### src/rtl/trace_pkg.sv
// Purpose: shared types and helpers for the trace source arbiter.
// Latency: n/a (types and constants only).
// Backpressure: n/a.
// Contents: arb_state_t FSM encoding, vector_t lane bundle, CREDIT_W width helper.
package trace_pkg;

  localparam int TRACE_N          = 8;
  localparam int TRACE_DATA_WIDTH = 32;

  typedef enum logic [1:0] {
    IDLE  = 2'd0,
    ARB   = 2'd1,
    BURST = 2'd2
  } arb_state_t;

  typedef logic [TRACE_N-1:0][TRACE_DATA_WIDTH-1:0] vector_t;

  // Width of a counter that must hold 0..depth-1 free slots plus headroom.
  function automatic int CREDIT_W(input int depth);
    return $clog2(depth) + 1;
  endfunction

endpackage

### src/rtl/rr_picker.sv
// Purpose: rotating-priority search over NUM_SRC requests, starting after 'last'.
// Latency: combinational.
// Backpressure: none; pure function of req and last.
// Ports: req (request vector), last (previous winner), found (any request), idx (winner).
module rr_picker #(
  parameter int NUM_SRC = 4,
  localparam int IDX_W  = $clog2(NUM_SRC)
) (
  input  logic [NUM_SRC-1:0] req,
  input  logic [IDX_W-1:0]   last,
  output logic               found,
  output logic [IDX_W-1:0]   idx
);

  logic [IDX_W-1:0] w_cand;

  // Visit last+1, last+2, ... wrapping; 'last' itself is visited last so a
  // lone requester can be re-granted.
  always_comb begin
    found  = 1'b0;
    idx    = last;
    w_cand = last;
    for (int k = 1; k <= NUM_SRC; k++) begin
      w_cand = IDX_W'((int'(last) + k) % NUM_SRC);
      if (!found && req[w_cand]) begin
        found = 1'b1;
        idx   = w_cand;
      end
    end
  end

endmodule

### src/rtl/trace_source_arbiter.sv
// Purpose: frame-atomic round-robin arbiter sharing one input buffer among NUM_SRC trace sources.
// Latency: 1 arbitration cycle per frame; accept -> enqueue/eof_out/vector_out 1 cycle.
// Backpressure: src_ready (combinational) drops when credits hit 0; grant is kept, other sources wait.
// Ports: clk/rst_n (async active-low); tracing gates new grants; src_valid/src_eof/src_vector
//   per source in, src_ready out; ib_dequeue returns a credit; enqueue/eof_out/vector_out
//   registered buffer write; grant_id current/last winner; credits free slots (debug).
// Build option: TRACE_ARB_BURST_LIMIT_EN caps a grant at MAX_BURST beats, closing it with eof_out=1.
module trace_source_arbiter
  import trace_pkg::*;
#(
  parameter int N          = 8,
  parameter int DATA_WIDTH = 32,
  parameter int NUM_SRC    = 4,
  parameter int IB_DEPTH   = 4,
  parameter int MAX_BURST  = 16,
  localparam int GID_W     = $clog2(NUM_SRC),
  localparam int CW        = CREDIT_W(IB_DEPTH)
) (
  input  logic                                   clk,
  input  logic                                   rst_n,
  input  logic                                   tracing,
  input  logic [NUM_SRC-1:0]                     src_valid,
  input  logic [NUM_SRC-1:0]                     src_eof,
  input  logic [NUM_SRC-1:0][N-1:0][DATA_WIDTH-1:0] src_vector,
  output logic [NUM_SRC-1:0]                     src_ready,
  input  logic                                   ib_dequeue,
  output logic                                   enqueue,
  output logic                                   eof_out,
  output logic [N-1:0][DATA_WIDTH-1:0]           vector_out,
  output logic [GID_W-1:0]                       grant_id,
  output logic [CW-1:0]                          credits
);

  // One slot of the buffer is never usable, so the pool starts at depth-1.
  localparam logic [CW-1:0]    CRED_MAX = CW'(IB_DEPTH - 1);
  // Resetting to the highest index makes source 0 the first one searched.
  localparam logic [GID_W-1:0] GID_RST  = GID_W'(NUM_SRC - 1);

  arb_state_t                   r_state;
  arb_state_t                   w_next_state;
  logic [GID_W-1:0]             r_grant;
  logic [GID_W-1:0]             w_idx;
  logic [CW-1:0]                r_credits;
  logic                         r_enq;
  logic                         r_eof;
  logic [N-1:0][DATA_WIDTH-1:0] r_vec;
  logic                         w_found;
  logic                         w_has_credit;
  logic                         w_accept;
  logic                         w_force;
  logic                         w_close;
  logic                         w_load_grant;
  logic [NUM_SRC-1:0]           w_ready;

  rr_picker #(
    .NUM_SRC (NUM_SRC)
  ) u_picker (
    .req   (src_valid),
    .last  (r_grant),
    .found (w_found),
    .idx   (w_idx)
  );

  assign w_has_credit = (r_credits != '0);
  assign w_accept     = (r_state == BURST) && src_valid[r_grant] && w_has_credit;
  // A frame closes on a real eof or on a forced burst-limit cut.
  assign w_close      = src_eof[r_grant] | w_force;

`ifdef TRACE_ARB_BURST_LIMIT_EN
  localparam int BEAT_W = $clog2(MAX_BURST + 1);

  logic [BEAT_W-1:0] r_beats;

  assign w_force = w_accept && (r_beats == BEAT_W'(MAX_BURST - 1));

  // Counts accepts inside the current grant; cleared whenever not in BURST so
  // every new grant starts from zero.
  always_ff @(posedge clk or negedge rst_n) begin
    if (!rst_n) begin
      r_beats <= '0;
    end else if (r_state != BURST) begin
      r_beats <= '0;
    end else if (w_accept) begin
      r_beats <= r_beats + BEAT_W'(1);
    end
  end
`else
  logic w_unused_max_burst;

  assign w_force            = 1'b0;
  assign w_unused_max_burst = (MAX_BURST > 0);
`endif

  always_ff @(posedge clk or negedge rst_n) begin
    if (!rst_n) begin
      r_state <= IDLE;
    end else begin
      r_state <= w_next_state;
    end
  end

  always_comb begin
    w_next_state = r_state;
    w_load_grant = 1'b0;
    w_ready      = '0;
    case (r_state)
      IDLE: begin
        if (tracing) begin
          w_next_state = ARB;
        end
      end
      ARB: begin
        if (!tracing) begin
          w_next_state = IDLE;
        end else if (w_found) begin
          w_load_grant = 1'b1;
          w_next_state = BURST;
        end
      end
      BURST: begin
        // tracing is only consulted once the frame closes, so a frame in
        // flight always completes.
        w_ready[r_grant] = w_has_credit;
        if (w_accept && w_close) begin
          w_next_state = tracing ? ARB : IDLE;
        end
      end
      default: begin
        w_next_state = IDLE;
      end
    endcase
  end

  always_ff @(posedge clk or negedge rst_n) begin
    if (!rst_n) begin
      r_grant <= GID_RST;
    end else if (w_load_grant) begin
      r_grant <= w_idx;
    end
  end

  // Simultaneous accept and dequeue cancel; a dequeue at the ceiling is dropped.
  always_ff @(posedge clk or negedge rst_n) begin
    if (!rst_n) begin
      r_credits <= CRED_MAX;
    end else if (w_accept && !ib_dequeue) begin
      r_credits <= r_credits - CW'(1);
    end else if (!w_accept && ib_dequeue && (r_credits != CRED_MAX)) begin
      r_credits <= r_credits + CW'(1);
    end
  end

  always_ff @(posedge clk or negedge rst_n) begin
    if (!rst_n) begin
      r_enq <= 1'b0;
      r_eof <= 1'b0;
      r_vec <= '0;
    end else begin
      r_enq <= w_accept;
      r_eof <= w_accept && w_close;
      if (w_accept) begin
        r_vec <= src_vector[r_grant];
      end
    end
  end

  assign src_ready  = w_ready;
  assign enqueue    = r_enq;
  assign eof_out    = r_eof;
  assign vector_out = r_vec;
  assign grant_id   = r_grant;
  assign credits    = r_credits;

endmodule

### config.mk
export PLATFORM = asap7
export DESIGN_NAME = trace_source_arbiter
export DESIGN_NICKNAME = d
export VERILOG_FILES = /design/src/rtl/trace_pkg.sv /design/src/rtl/rr_picker.sv /design/src/rtl/trace_source_arbiter.sv
export SDC_FILE = /design/constraint.sdc
export NUM_CORES = 1
export LEC_CHECK = 0
export BUFFER_PORTS_ARGS = -buffer_cell BUFx2_ASAP7_75t_R
export CORE_AREA = 2 2 42.5 42.7
export CORNER = TC
export DETAILED_ROUTE_END_ITERATION = 16
export DIE_AREA = 0 0 44.5 44.7
export HOLD_SLACK_MARGIN = 10.0
export PLACE_DENSITY = 0.41
export SYNTH_ARGS = -nofsm -noshare
export SYNTH_HDL_FRONTEND = slang
export SYNTH_SLANG_ARGS = --single-unit
### constraint.sdc
# times in ps, capacitances in fF
create_clock -name clk -period 475 [get_ports clk]
set_clock_uncertainty 10 [all_clocks]
set_input_delay 95 -clock clk [delete_from_list [all_inputs] [get_ports clk]]
set_output_delay 95 -clock clk [all_outputs]
set_load 10 [all_outputs]
==> flow_metrics.env, run 1 <==
export IMPL_ctsRootBufferMaster="BUFx8"
export IMPL_die_w_um=44.5
export IMPL_p_switching_w=0.00310
export IMPL_grt_pass1_wl_um=22300
export IMPL_wirelength_um=16900
export IMPL_cts_buffers=20
export IMPL_crit_fanout=103
export IMPL_p_int_w=0.00318
export IMPL_fin_tns_setup_ps=0
export IMPL_initial_core_util_pct=18.6
export IMPL_crit_type="register to output port"
export IMPL_outcome="finished, final reports clean"
export IMPL_start_kind="register"
export IMPL_r2r_cells=8
export IMPL_place_congestion=0.617
export IMPL_min_period_ps=451
export IMPL_rsz0062_at_grt="no"
export IMPL_grt_max_degree=113
export IMPL_dpl_cell_area_sq_um=411
export IMPL_multiInputGateArea_sq_um=173
export IMPL_htree_levels=1
export IMPL_worst_r2r_endpoint="vector_out[204]"
export IMPL_layout_area_overhead_vs_synth_pct=37.9
export IMPL_grt_pass1_vias=28300
export IMPL_seq_area_frac_synth_pct=33.0
export IMPL_p_per_area_mw_per_mm2=14900
export IMPL_rows=150
export IMPL_insertion_delay_ps=96
export IMPL_period_share_pct=94.9
export IMPL_holdPathStages=3
export IMPL_ir_drop_mv=4.25
export IMPL_avgRoutedWirePerCell_um=3.80
export IMPL_first_pass_iters=4
export IMPL_syn_cell_area_sq_um=305
export IMPL_regArea_sq_um=100
export IMPL_die_h_um=44.7
export IMPL_ys_ff_latch=265
export IMPL_hp_class="primary input to register"
export IMPL_maxSlewViolCount=0
export IMPL_synth_common_cells="AO21x1, AND2x2, INVx1"
export IMPL_yosys_top_cells_area="DFFASRHQNx1, AO21x1, AND2x2"
export IMPL_relSlewSlack_pct=2.57
export IMPL_hp_start="ib_dequeue"
export IMPL_clkPwrFrac_pct=9.9
export IMPL_drive_above_1_share_pct=64.8
export IMPL_final_area_sq_um=420
export IMPL_clock_sinks=265
export IMPL_endpoint_kind="output port"
export IMPL_synth_main_ff_cell="DFFASRHQNx1"
export IMPL_antennaDiodeCount=0
export IMPL_fmax_mhz=2220
export IMPL_cp_required_ps=370
export IMPL_die_area_sq_mm=0.00199
export IMPL_yosysTopAreaCell="DFFASRHQNx1"
export IMPL_final_setup_viol_count=0
export IMPL_worst_r2r_setup_slack_ps=30
export IMPL_grt_use_total_pct=9.61
export IMPL_seqPwrFrac_pct=17.9
export IMPL_swShare_pct=49.3
export IMPL_dp_hpwl_um=13900
export IMPL_holdPathEnd="credits[0]"
export IMPL_r2r_start="grant_id[0]"
export IMPL_grt_overflow_total=0
export IMPL_hold_violations=0
export IMPL_final_nets=5086
export IMPL_p_comb_share_pct=72.3
export IMPL_async_reset_ff_share_pct=100
export IMPL_core_area_sq_mm=0.00164
export IMPL_io_buffers=1302
export IMPL_yosysWarnings=1
export IMPL_drtIter0Drc=573
export IMPL_critPathArrivalTime_ps=346
export IMPL_cts_tree="built"
export IMPL_syn_inst=2622
export IMPL_vias_per_cell=7.05
export IMPL_remaining_drc_errors=0
export IMPL_ios=1303
export IMPL_worst_slew_pin_slew_ps=312
export IMPL_n_fill_cell=8240
export IMPL_drv_cap=0
export IMPL_synth_top_area_share_pct=33.0
export IMPL_total_leakage_power_nw=349
export IMPL_syn_area_per_cell_sq_um=0.116
export IMPL_synth_most_common_cell="AO21x1"
export IMPL_cts_buffer_depth=3
export IMPL_vias=31300
export IMPL_synth_distinct_cells=31
export IMPL_ant_nets=0
export IMPL_clk_pin_slew_ps=16
==> metal layers <==
| layer | up-vias | routed length, um | GRT usage (%) |
|---|---|---|---|
| M3 | 2299 | 6590 | 16.2 |
| M5 | 10 | 2050 | 6.63 |
| M1 | 11300 | - | - |
| M7 | - | 0 | 0 |
| M4 | 913 | 2360 | 6.53 |
| M2 | 16800 | 5860 | 18.7 |
| M6 | 0 | 1 | 0.00610 |
==> worst max path at each step <==
| stage | slack [ps] | cells after the start | end | startpoint |
|---|---|---|---|---|
| 2_1_floorplan | 86 | 5 | src_ready[1] | grant_id[0] |
| 3_3_place_gp | 54 | 8 | vector_out[255] | src_valid[1] |
| 3_5_place_dp | 51 | 8 | vector_out[43] | src_valid[1] |
| 4_1_cts | 2 | 4 | src_ready[0] | grant_id[0] |
| 5_1_grt | 5 | 5 | src_ready[1] | grant_id[0] |
| 6_report | 24 | 5 | src_ready[1] | grant_id[0] |
==> metrics by stage <==
step           hold WS [ps]  total power (W)  setup slack, ps  util (%)  std cells
6_report               28.0          0.00628             24.2      25.7       4440
3_3_place_gp           57.7          0.00573             53.7      25.1       4400
3_5_place_dp           57.0          0.00572             50.9      25.1       4400
5_1_grt                18.5          0.00654             5.04      25.7       4440
4_1_cts                15.0          0.00636             2.40      25.6       4438
2_1_floorplan          52.2          0.00475             86.3         -       2886
==> worst max-delay path, stage by stage, from the launching register on <==
cell	delay [ps]
DFFASRHQNx1	61
BUFx3	29
INVx4	10
BUFx10	32
AND3x1	43
BUFx2	38
==> placed cells by master, fill, tap and decap left out, types with 2 or more instances in the layout <==
cell,count
AO21x2,180
BUFx2,1304
INVx1,273
INVx3,3
OAI22x1,2
BUFx3,42
TIEHIx1,265
XNOR2x2,2
AO221x1,2
OR3x1,2
OA21x2,4
AND2x2,514
BUFx10,9
DFFASRHQNx1,265
OR4x1,4
OR2x2,259
INVx4,4
BUFx16f,18
BUFx8,7
AND4x1,3
AO21x1,591
NOR3x1,2
NOR2x1,3
BUFx6f,18
OA211x2,262
OR5x1,2
AND3x1,8
NAND2x1,5
INVx6,2
==> state kept, by name, indices dropped and copies added (netlist names) <==
register	count
r_state	2
eof_out	1
credits	3
enqueue	1
grant_id	2
vector_out	256
==> what timing repair did <==
| action | CTS | global route |
|---|---|---|
| setup endpoints to repair | 3 | 3 |
| gates cloned | 0 | 0 |
| pin swaps | 0 | 0 |
| setup buffers | 0 | 2 |
| hold buffers | 3 | 0 |
| resized for setup | 5 | 0 |
| endpoints found under the hold margin | 42 | 0 |
==> power by group through the flow <==
stage                     Sequential [W]  Clock [W]  Combinational, W
final                            0.00112   0.000620           0.00454
after global routing             0.00114   0.000655           0.00475
after CTS                        0.00113   0.000633           0.00460
after detailed placement         0.00114          0           0.00458
after global placement           0.00114          0           0.00459
after floorplan                  0.00113          0           0.00363
==> layout make-up <==
type / count / share of cell area (%)
Inverter: 276 / 2.91
Multi-Input combinational cell: 1850 / 41.2
Tap cell: 376 / 2.61
Clock buffer: 26 / 1.72
Clock inverter: 10 / 0.340
Tie cell: 265 / 2.76
Timing Repair Buffer: 1372 / 24.5
Sequential cell: 265 / 23.9
==> cell families after synthesis <==
logic type	synth area share, %
compound gates	33.6
buf+inv	10.1
other cells	0.0144
xor+xnor	0.105
flops	33.0
simple gates	23.2
Note: power is estimated with default switching activity, not from simulation.
==> run 2: changes to the inputs <==
- CORE_AREA: 2 2 42.5 42.7 -> 1.2 1.2 43 43.2
- DIE_AREA: 0 0 44.5 44.7 -> 0 0 44.2 44.4
- PLACE_DENSITY: 0.41 -> 0.4
==> run 2 against run 1 <==
The run now ends with slew limit, setup timing unresolved. Core utilization fell by 1.6 points. Global-route usage fell by 0.55 points. Design area barely moved. Register-to-register slack got worse by 110 ps. Sequential share of layout area barely moved. Clock power fell by 11%. Via count fell by 2.6%. Flip-flop and latch count did not move. Final cell count rose by 0.16%. Worst setup slack got worse by 100 ps. Critical path type is now register to register.
==> flow_metrics.env, run 2 (synthesis results as in run 1) <==
export IMPL_worst_r2r_endpoint="vector_out[199]"
export IMPL_seqPwrFrac_pct=18.0
export IMPL_drtIter0Drc=557
export IMPL_maxSlewViolCount=56
export IMPL_cp_startpoint="grant_id[0]"
export IMPL_ios=1303
export IMPL_multiInputGateArea_sq_um=173
export IMPL_endpoint_kind="register"
export IMPL_min_period_ps=551
export IMPL_grt_max_degree=112
export IMPL_dp_hpwl_um=12800
export IMPL_clkPwrFrac_pct=8.8
export IMPL_pre_cts_slack_ps=53.1
export IMPL_remaining_drc_errors=0
export IMPL_insertion_delay_ps=98
export IMPL_worst_r2r_setup_slack_ps=-76
export IMPL_crit_chain="INVx4 -> AOI211x1 -> OR3x1 -> BUFx10 -> BUFx4 -> AO21x2"
export IMPL_rows=155
export IMPL_die_area_sq_mm=0.00196
export IMPL_hold_violations=0
export IMPL_cts_tree="built"
export IMPL_period_share_pct=116
export IMPL_place_congestion=0.586
export IMPL_ant_nets=0
export IMPL_die_h_um=44.4
export IMPL_endpoint="vector_out[199]"
export IMPL_fin_tns_setup_ps=-2005
export IMPL_setup_slack_ps=-76.5
export IMPL_relSlewSlack_pct=-41.7
export IMPL_initial_core_util_pct=17.4
export IMPL_path_delay_family="buffers and inverters"
export IMPL_cp_slowest_stage_delay_ps=114
export IMPL_fmax_mhz=1810
export IMPL_antennaDiodeCount=0
export IMPL_wirelength_um=15700
export IMPL_r2r_start="grant_id[0]"
export IMPL_p_comb_share_pct=73.2
export IMPL_cts_buffers=19
export IMPL_final_nets=5084
export IMPL_total_leakage_power_nw=350
export IMPL_htree_levels=1
export IMPL_crit_cells=6
export IMPL_io_buffers=1302
export IMPL_start_kind="register"
export IMPL_grt_overflow_total=0
export IMPL_vias_per_cell=6.86
export IMPL_final_common_cell="BUFx2"
export IMPL_worst_slew_pin_slew_ps=454
export IMPL_drv_cap=0
export IMPL_layout_area_overhead_vs_synth_pct=38.0
export IMPL_critPathArrivalTime_ps=627
export IMPL_swShare_pct=49.4
export IMPL_r2r_cells=6
export IMPL_ir_drop_mv=4.24
export IMPL_critPathSlowestCell="BUFx4"
export IMPL_avgRoutedWirePerCell_um=3.53
export IMPL_p_switching_w=0.00307
export IMPL_n_fill_cell=8533
export IMPL_clock_sinks=265
export IMPL_clk_pin_slew_ps=18
export IMPL_outcome="finished, violations left"
export IMPL_crit_type="register to register"
export IMPL_die_w_um=44.2
export IMPL_vias=30500
export IMPL_p_per_area_mw_per_mm2=14800
export IMPL_holdPathStages=4
export IMPL_largest_reg_flops=256
export IMPL_first_pass_iters=4
export IMPL_final_setup_viol_count=55
export IMPL_cp_required_ps=551
export IMPL_final_cell_mix="BUFx2, AO21x1, AND2x2"
export IMPL_crit_fanout=94
export IMPL_grt_pass1_wl_um=20800
export IMPL_cts_buffer_depth=3
export IMPL_crit_buf_inv=3
export IMPL_hp_class="primary input to register"
export IMPL_regArea_sq_um=100
export IMPL_drive_above_1_share_pct=64.8
export IMPL_failed_checks="slew limit, setup timing"
export IMPL_grt_use_total_pct=9.06
export IMPL_core_area_sq_mm=0.00175
export IMPL_grt_pass1_vias=28600
export IMPL_ctsRootBufferMaster="BUFx8"
export IMPL_p_int_w=0.00315
## run 2: cell count changes in the layout (fill, tap and decap cells not counted), moves of 2 or more
cell / previous run / this run
INVx4: 4 / 7
BUFx10: 9 / 7
BUFx8: 7 / 5
BUFx3: 42 / 36
BUFx24: 0 / 2
## run 2: worst min path at each step
stage | start | end | slack, ps
finish | tracing | r_state[1] | 29
detailed placement | credits[2] | credits[2] | 56
global placement | credits[2] | credits[2] | 57
global route | tracing | r_state[1] | 22
CTS | tracing | r_state[1] | 11
floorplan | credits[2] | credits[2] | 52
## run 2: worst reg2reg max path, delay by kind of cell (launching register included)
family	cells	stage delay [ps]
buffers and inverters	3	330
flip-flops	1	73
AO/OA/AOI/OAI	2	74
AND/OR/NAND/NOR	1	52
## run 2: final cells by class
type	count	area share (%)
multi-input combinational	1850	41.2
clock inverter	12	0.423
tie	265	2.76
clock buffer	20	1.36
inverter	276	2.91
sequential	265	23.9
tap	388	2.69
timing repair buffer	1371	24.7
## run 2: power by group through the flow
stage                     Sequential (W)  Combinational [W]  Clock, W
final                            0.00112            0.00455  0.000549
after global routing             0.00113            0.00477  0.000582
after CTS                        0.00112            0.00459  0.000563
after detailed placement         0.00114            0.00457         0
after global placement           0.00114            0.00458         0
after floorplan                  0.00113            0.00363         0
## run 2: what timing repair did
item | 4_1_cts | 5_1_grt
setup buffers | 2 | 0
cloned | 0 | 2
hold endpoints to repair | 50 | 0
hold buffers | 4 | 0
gates resized for setup | 5 | 4
endpoints found under the setup margin | 4 | 28
## run 2: metrics by stage
stage          utilization, %  std cells  hold slack [ps]  cell area [sq um]  total power [W]
4_1_cts                  24.0       4445             11.3                419          0.00628
6_report                 24.1       4447             29.1                420          0.00622
2_1_floorplan               -       2886             52.2                316          0.00475
3_3_place_gp             23.5       4407             57.2                411          0.00572
5_1_grt                  24.1       4447             22.4                420          0.00648
3_5_place_dp             23.5       4407             56.3                411          0.00571
## run 2: layer usage
| layer | part of all wire [%] | vias to the layer above | wire, um | GRT usage, % |
|---|---|---|---|---|
| M2 | 35 | 16200 | 5540 | 18.2 |
| M1 | - | 11300 | - | - |
| M6 | 0.0064 | 0 | 1 | 0 |
| M4 | 14 | 816 | 2140 | 5.67 |
| M5 | 10 | 8 | 1580 | 4.76 |
| M3 | 41 | 2160 | 6420 | 16.3 |
| M7 | 0 | - | 0 | 0 |
==> run 3: changes to the inputs <==
--- a/config.mk
+++ b/config.mk
@@ -7,9 +7,9 @@
 export LEC_CHECK = 0
-export BUFFER_PORTS_ARGS = -buffer_cell BUFx2_ASAP7_75t_R
-export CORE_AREA = 1.2 1.2 43 43.2
+export CORE_AREA = 1.2 1.2 43.8 44
 export CORNER = TC
 export DETAILED_ROUTE_END_ITERATION = 16
-export DIE_AREA = 0 0 44.2 44.4
+export DIE_AREA = 0 0 45 45.2
+export DONT_BUFFER_PORTS = 1
 export HOLD_SLACK_MARGIN = 10.0
-export PLACE_DENSITY = 0.4
+export PLACE_DENSITY = 0.32
 export SYNTH_ARGS = -nofsm -noshare
--- a/constraint.sdc
+++ b/constraint.sdc
@@ -5,2 +5,2 @@
 set_output_delay 95 -clock clk [all_outputs]
-set_load 10 [all_outputs]
+set_load 1 [all_outputs]
==> run 3 against run 2 <==
The run now ends clean. Core utilization down 5.9 points. First-iteration DRC count is 12% lower. Clock power rose by 36%. Combinational power shrank 34%. Final cell count shrank 29%. Non-clock buffer count is 1311 lower. Critical path depth is 1 higher. Routed wire length decreased by 8.2%. Global-route usage decreased by 1.1 points. Power down 21%.
==> flow_metrics.env, run 3 (synthesis results as in run 1) <==
export IMPL_outcome="finished, final reports clean"
export IMPL_hold_buffers=3
export IMPL_path_common_cell="BUFx6f"
export IMPL_p_per_area_mw_per_mm2=14900
export IMPL_postCtsSetupBuffers=0
export IMPL_ir_drop_mv=3.57
export IMPL_crit_type="register to register"
export IMPL_p_comb_share_pct=61.7
export IMPL_fmax_mhz=2230
export IMPL_crit_chain="BUFx6f -> BUFx6f -> AND2x2 -> AO21x1 -> OR2x2 -> OA211x2 -> AO21x2"
export IMPL_drive_above_1_share_pct=48.0
export IMPL_layout_area_overhead_vs_synth_pct=7.54
export IMPL_clock_sinks=265
export IMPL_finalNonFillerCells=3142
export IMPL_cp_slowest_stage_delay_ps=89
export IMPL_vias=24900
export IMPL_die_w_um=45
export IMPL_seqPwrFrac_pct=23.0
export IMPL_p_switching_w=0.00192
export IMPL_worst_slew_pin_slew_ps=241
export IMPL_largest_reg_flops=256
export IMPL_antennaDiodeCount=0
export IMPL_final_nets=3774
export IMPL_drtIter0Drc=491
export IMPL_initial_core_util_pct=16.9
export IMPL_rows=157
export IMPL_drv_cap=0
export IMPL_cts_buffers=20
export IMPL_fin_tns_setup_ps=0
export IMPL_remaining_drc_errors=0
export IMPL_core_area_sq_mm=0.00180
export IMPL_io_buffers=0
export IMPL_cts_tree="built"
export IMPL_insertion_delay_ps=86
export IMPL_r2r_cells=7
export IMPL_clkPwrFrac_pct=15.3
export IMPL_final_common_cell="AO21x1"
export IMPL_die_area_sq_mm=0.00203
export IMPL_regArea_sq_um=100
export IMPL_dp_hpwl_um=11500
export IMPL_total_leakage_power_nw=262
export IMPL_min_period_ps=448
export IMPL_crit_buf_inv=2
export IMPL_ios=1303
export IMPL_vias_per_cell=7.94
export IMPL_path_delay_family="buffers and inverters"
export IMPL_first_pass_iters=5
export IMPL_maxSlewViolCount=0
export IMPL_grt_overflow_total=0
export IMPL_hp_class="primary input to register"
export IMPL_critPathSlowestCell="DFFASRHQNx1"
export IMPL_n_fill_cell=7879
export IMPL_p_int_w=0.00297
export IMPL_rsz0062_at_grt="no"
export IMPL_multiInputGateArea_sq_um=173
export IMPL_place_congestion=0.607
export IMPL_critPathArrivalTime_ps=516
export IMPL_final_setup_viol_count=0
export IMPL_ant_nets=0
export IMPL_die_h_um=45.2
export IMPL_avgRoutedWirePerCell_um=4.58
export IMPL_relSlewSlack_pct=24.8
export IMPL_wirelength_um=14400
export IMPL_holdPathStages=3
export IMPL_endpoint_kind="register"
export IMPL_clk_pin_slew_ps=16
export IMPL_ctsRootBufferMaster="BUFx16f"
export IMPL_crit_cells=7
export IMPL_cp_required_ps=543
export IMPL_period_share_pct=94.3
export IMPL_htree_levels=1
export IMPL_start_kind="register"
export IMPL_grt_pass1_vias=22900
export IMPL_grt_use_total_pct=7.96
export IMPL_dp_cells=3103
export IMPL_grt_pass1_wl_um=18700
export IMPL_swShare_pct=39.3
export IMPL_final_cell_mix="AO21x1, AND2x2, INVx1"
export IMPL_hold_violations=0
export IMPL_crit_fanout=90
export IMPL_cts_buffer_depth=3
export IMPL_grt_max_degree=137
## run 3: changes by cell type in the layout (fill, tap and decap cells not counted), moves of 2 or more
cell          change
CKINVDCx5p33      -2
BUFx2          -1300
BUFx6f            -6
BUFx8             -2
BUFx16f          -14
BUFx24           +21
INVx4             -4
## run 3: worst paths after layout
kind / start / end / slack, ps
worst max-delay path: grant_id[0] / vector_out[252] / 27
worst min-delay path: ib_dequeue / credits[0] / 25
worst max register to register: grant_id[0] / vector_out[252] / 27
worst min register to register: r_state[1] / r_state[1] / 57
max in group asynchronous: rst_n / vector_out[231] / 275
min in group asynchronous: rst_n / vector_out[117] / 42
## run 3: tightest hold or removal path, cell delays in order
cell and delay (ps):
INVx1 9, AO21x1 19, OAI22x1 8
## run 3: per-stage QoR
stage / setup WS, ps / area (sq um) / hold slack [ps] / utilization [%] / total power (W)
finish: 26.9 / 328 / 25.5 / 18.2 / 0.00488
global route: 16.6 / 328 / 17.5 / 18.2 / 0.00514
CTS: 33.6 / 326 / 10.5 / 18.1 / 0.00497
detailed placement: 60.2 / 316 / 57.0 / 17.5 / 0.00420
global placement: 55.5 / 316 / 56.4 / 17.5 / 0.00421
floorplan: 141 / 316 / 52.2 / - / 0.00375
## run 3: per-layer routing
metal	part of all wire [%]	vias to the layer above	wire, um	track usage, %
M7	0	-	0	0
M6	0.049	4	7	0.0424
M5	9.7	6	1390	4.30
M4	15	826	2180	5.57
M3	41	1984	5930	14.3
M2	34	13400	4890	15.4
M1	-	8684	-	-
## run 3: cell type report
type / count / share of cell area, %
clock buffer: 28 / 2.99
tap: 393 / 3.50
timing repair buffer: 60 / 2.53
clock inverter: 5 / 0.147
inverter: 276 / 3.73
sequential: 265 / 30.7
tie: 265 / 3.54
multi-input combinational: 1850 / 52.9
## run 3: power by group through the flow
stage,clock network (W),registers [W],logic [W]
2_1_floorplan,0,0.00113,0.00262
3_3_place_gp,0,0.00114,0.00307
3_5_place_dp,0,0.00114,0.00307
4_1_cts,0.000764,0.00112,0.00308
5_1_grt,0.000786,0.00114,0.00322
6_report,0.000745,0.00112,0.00302
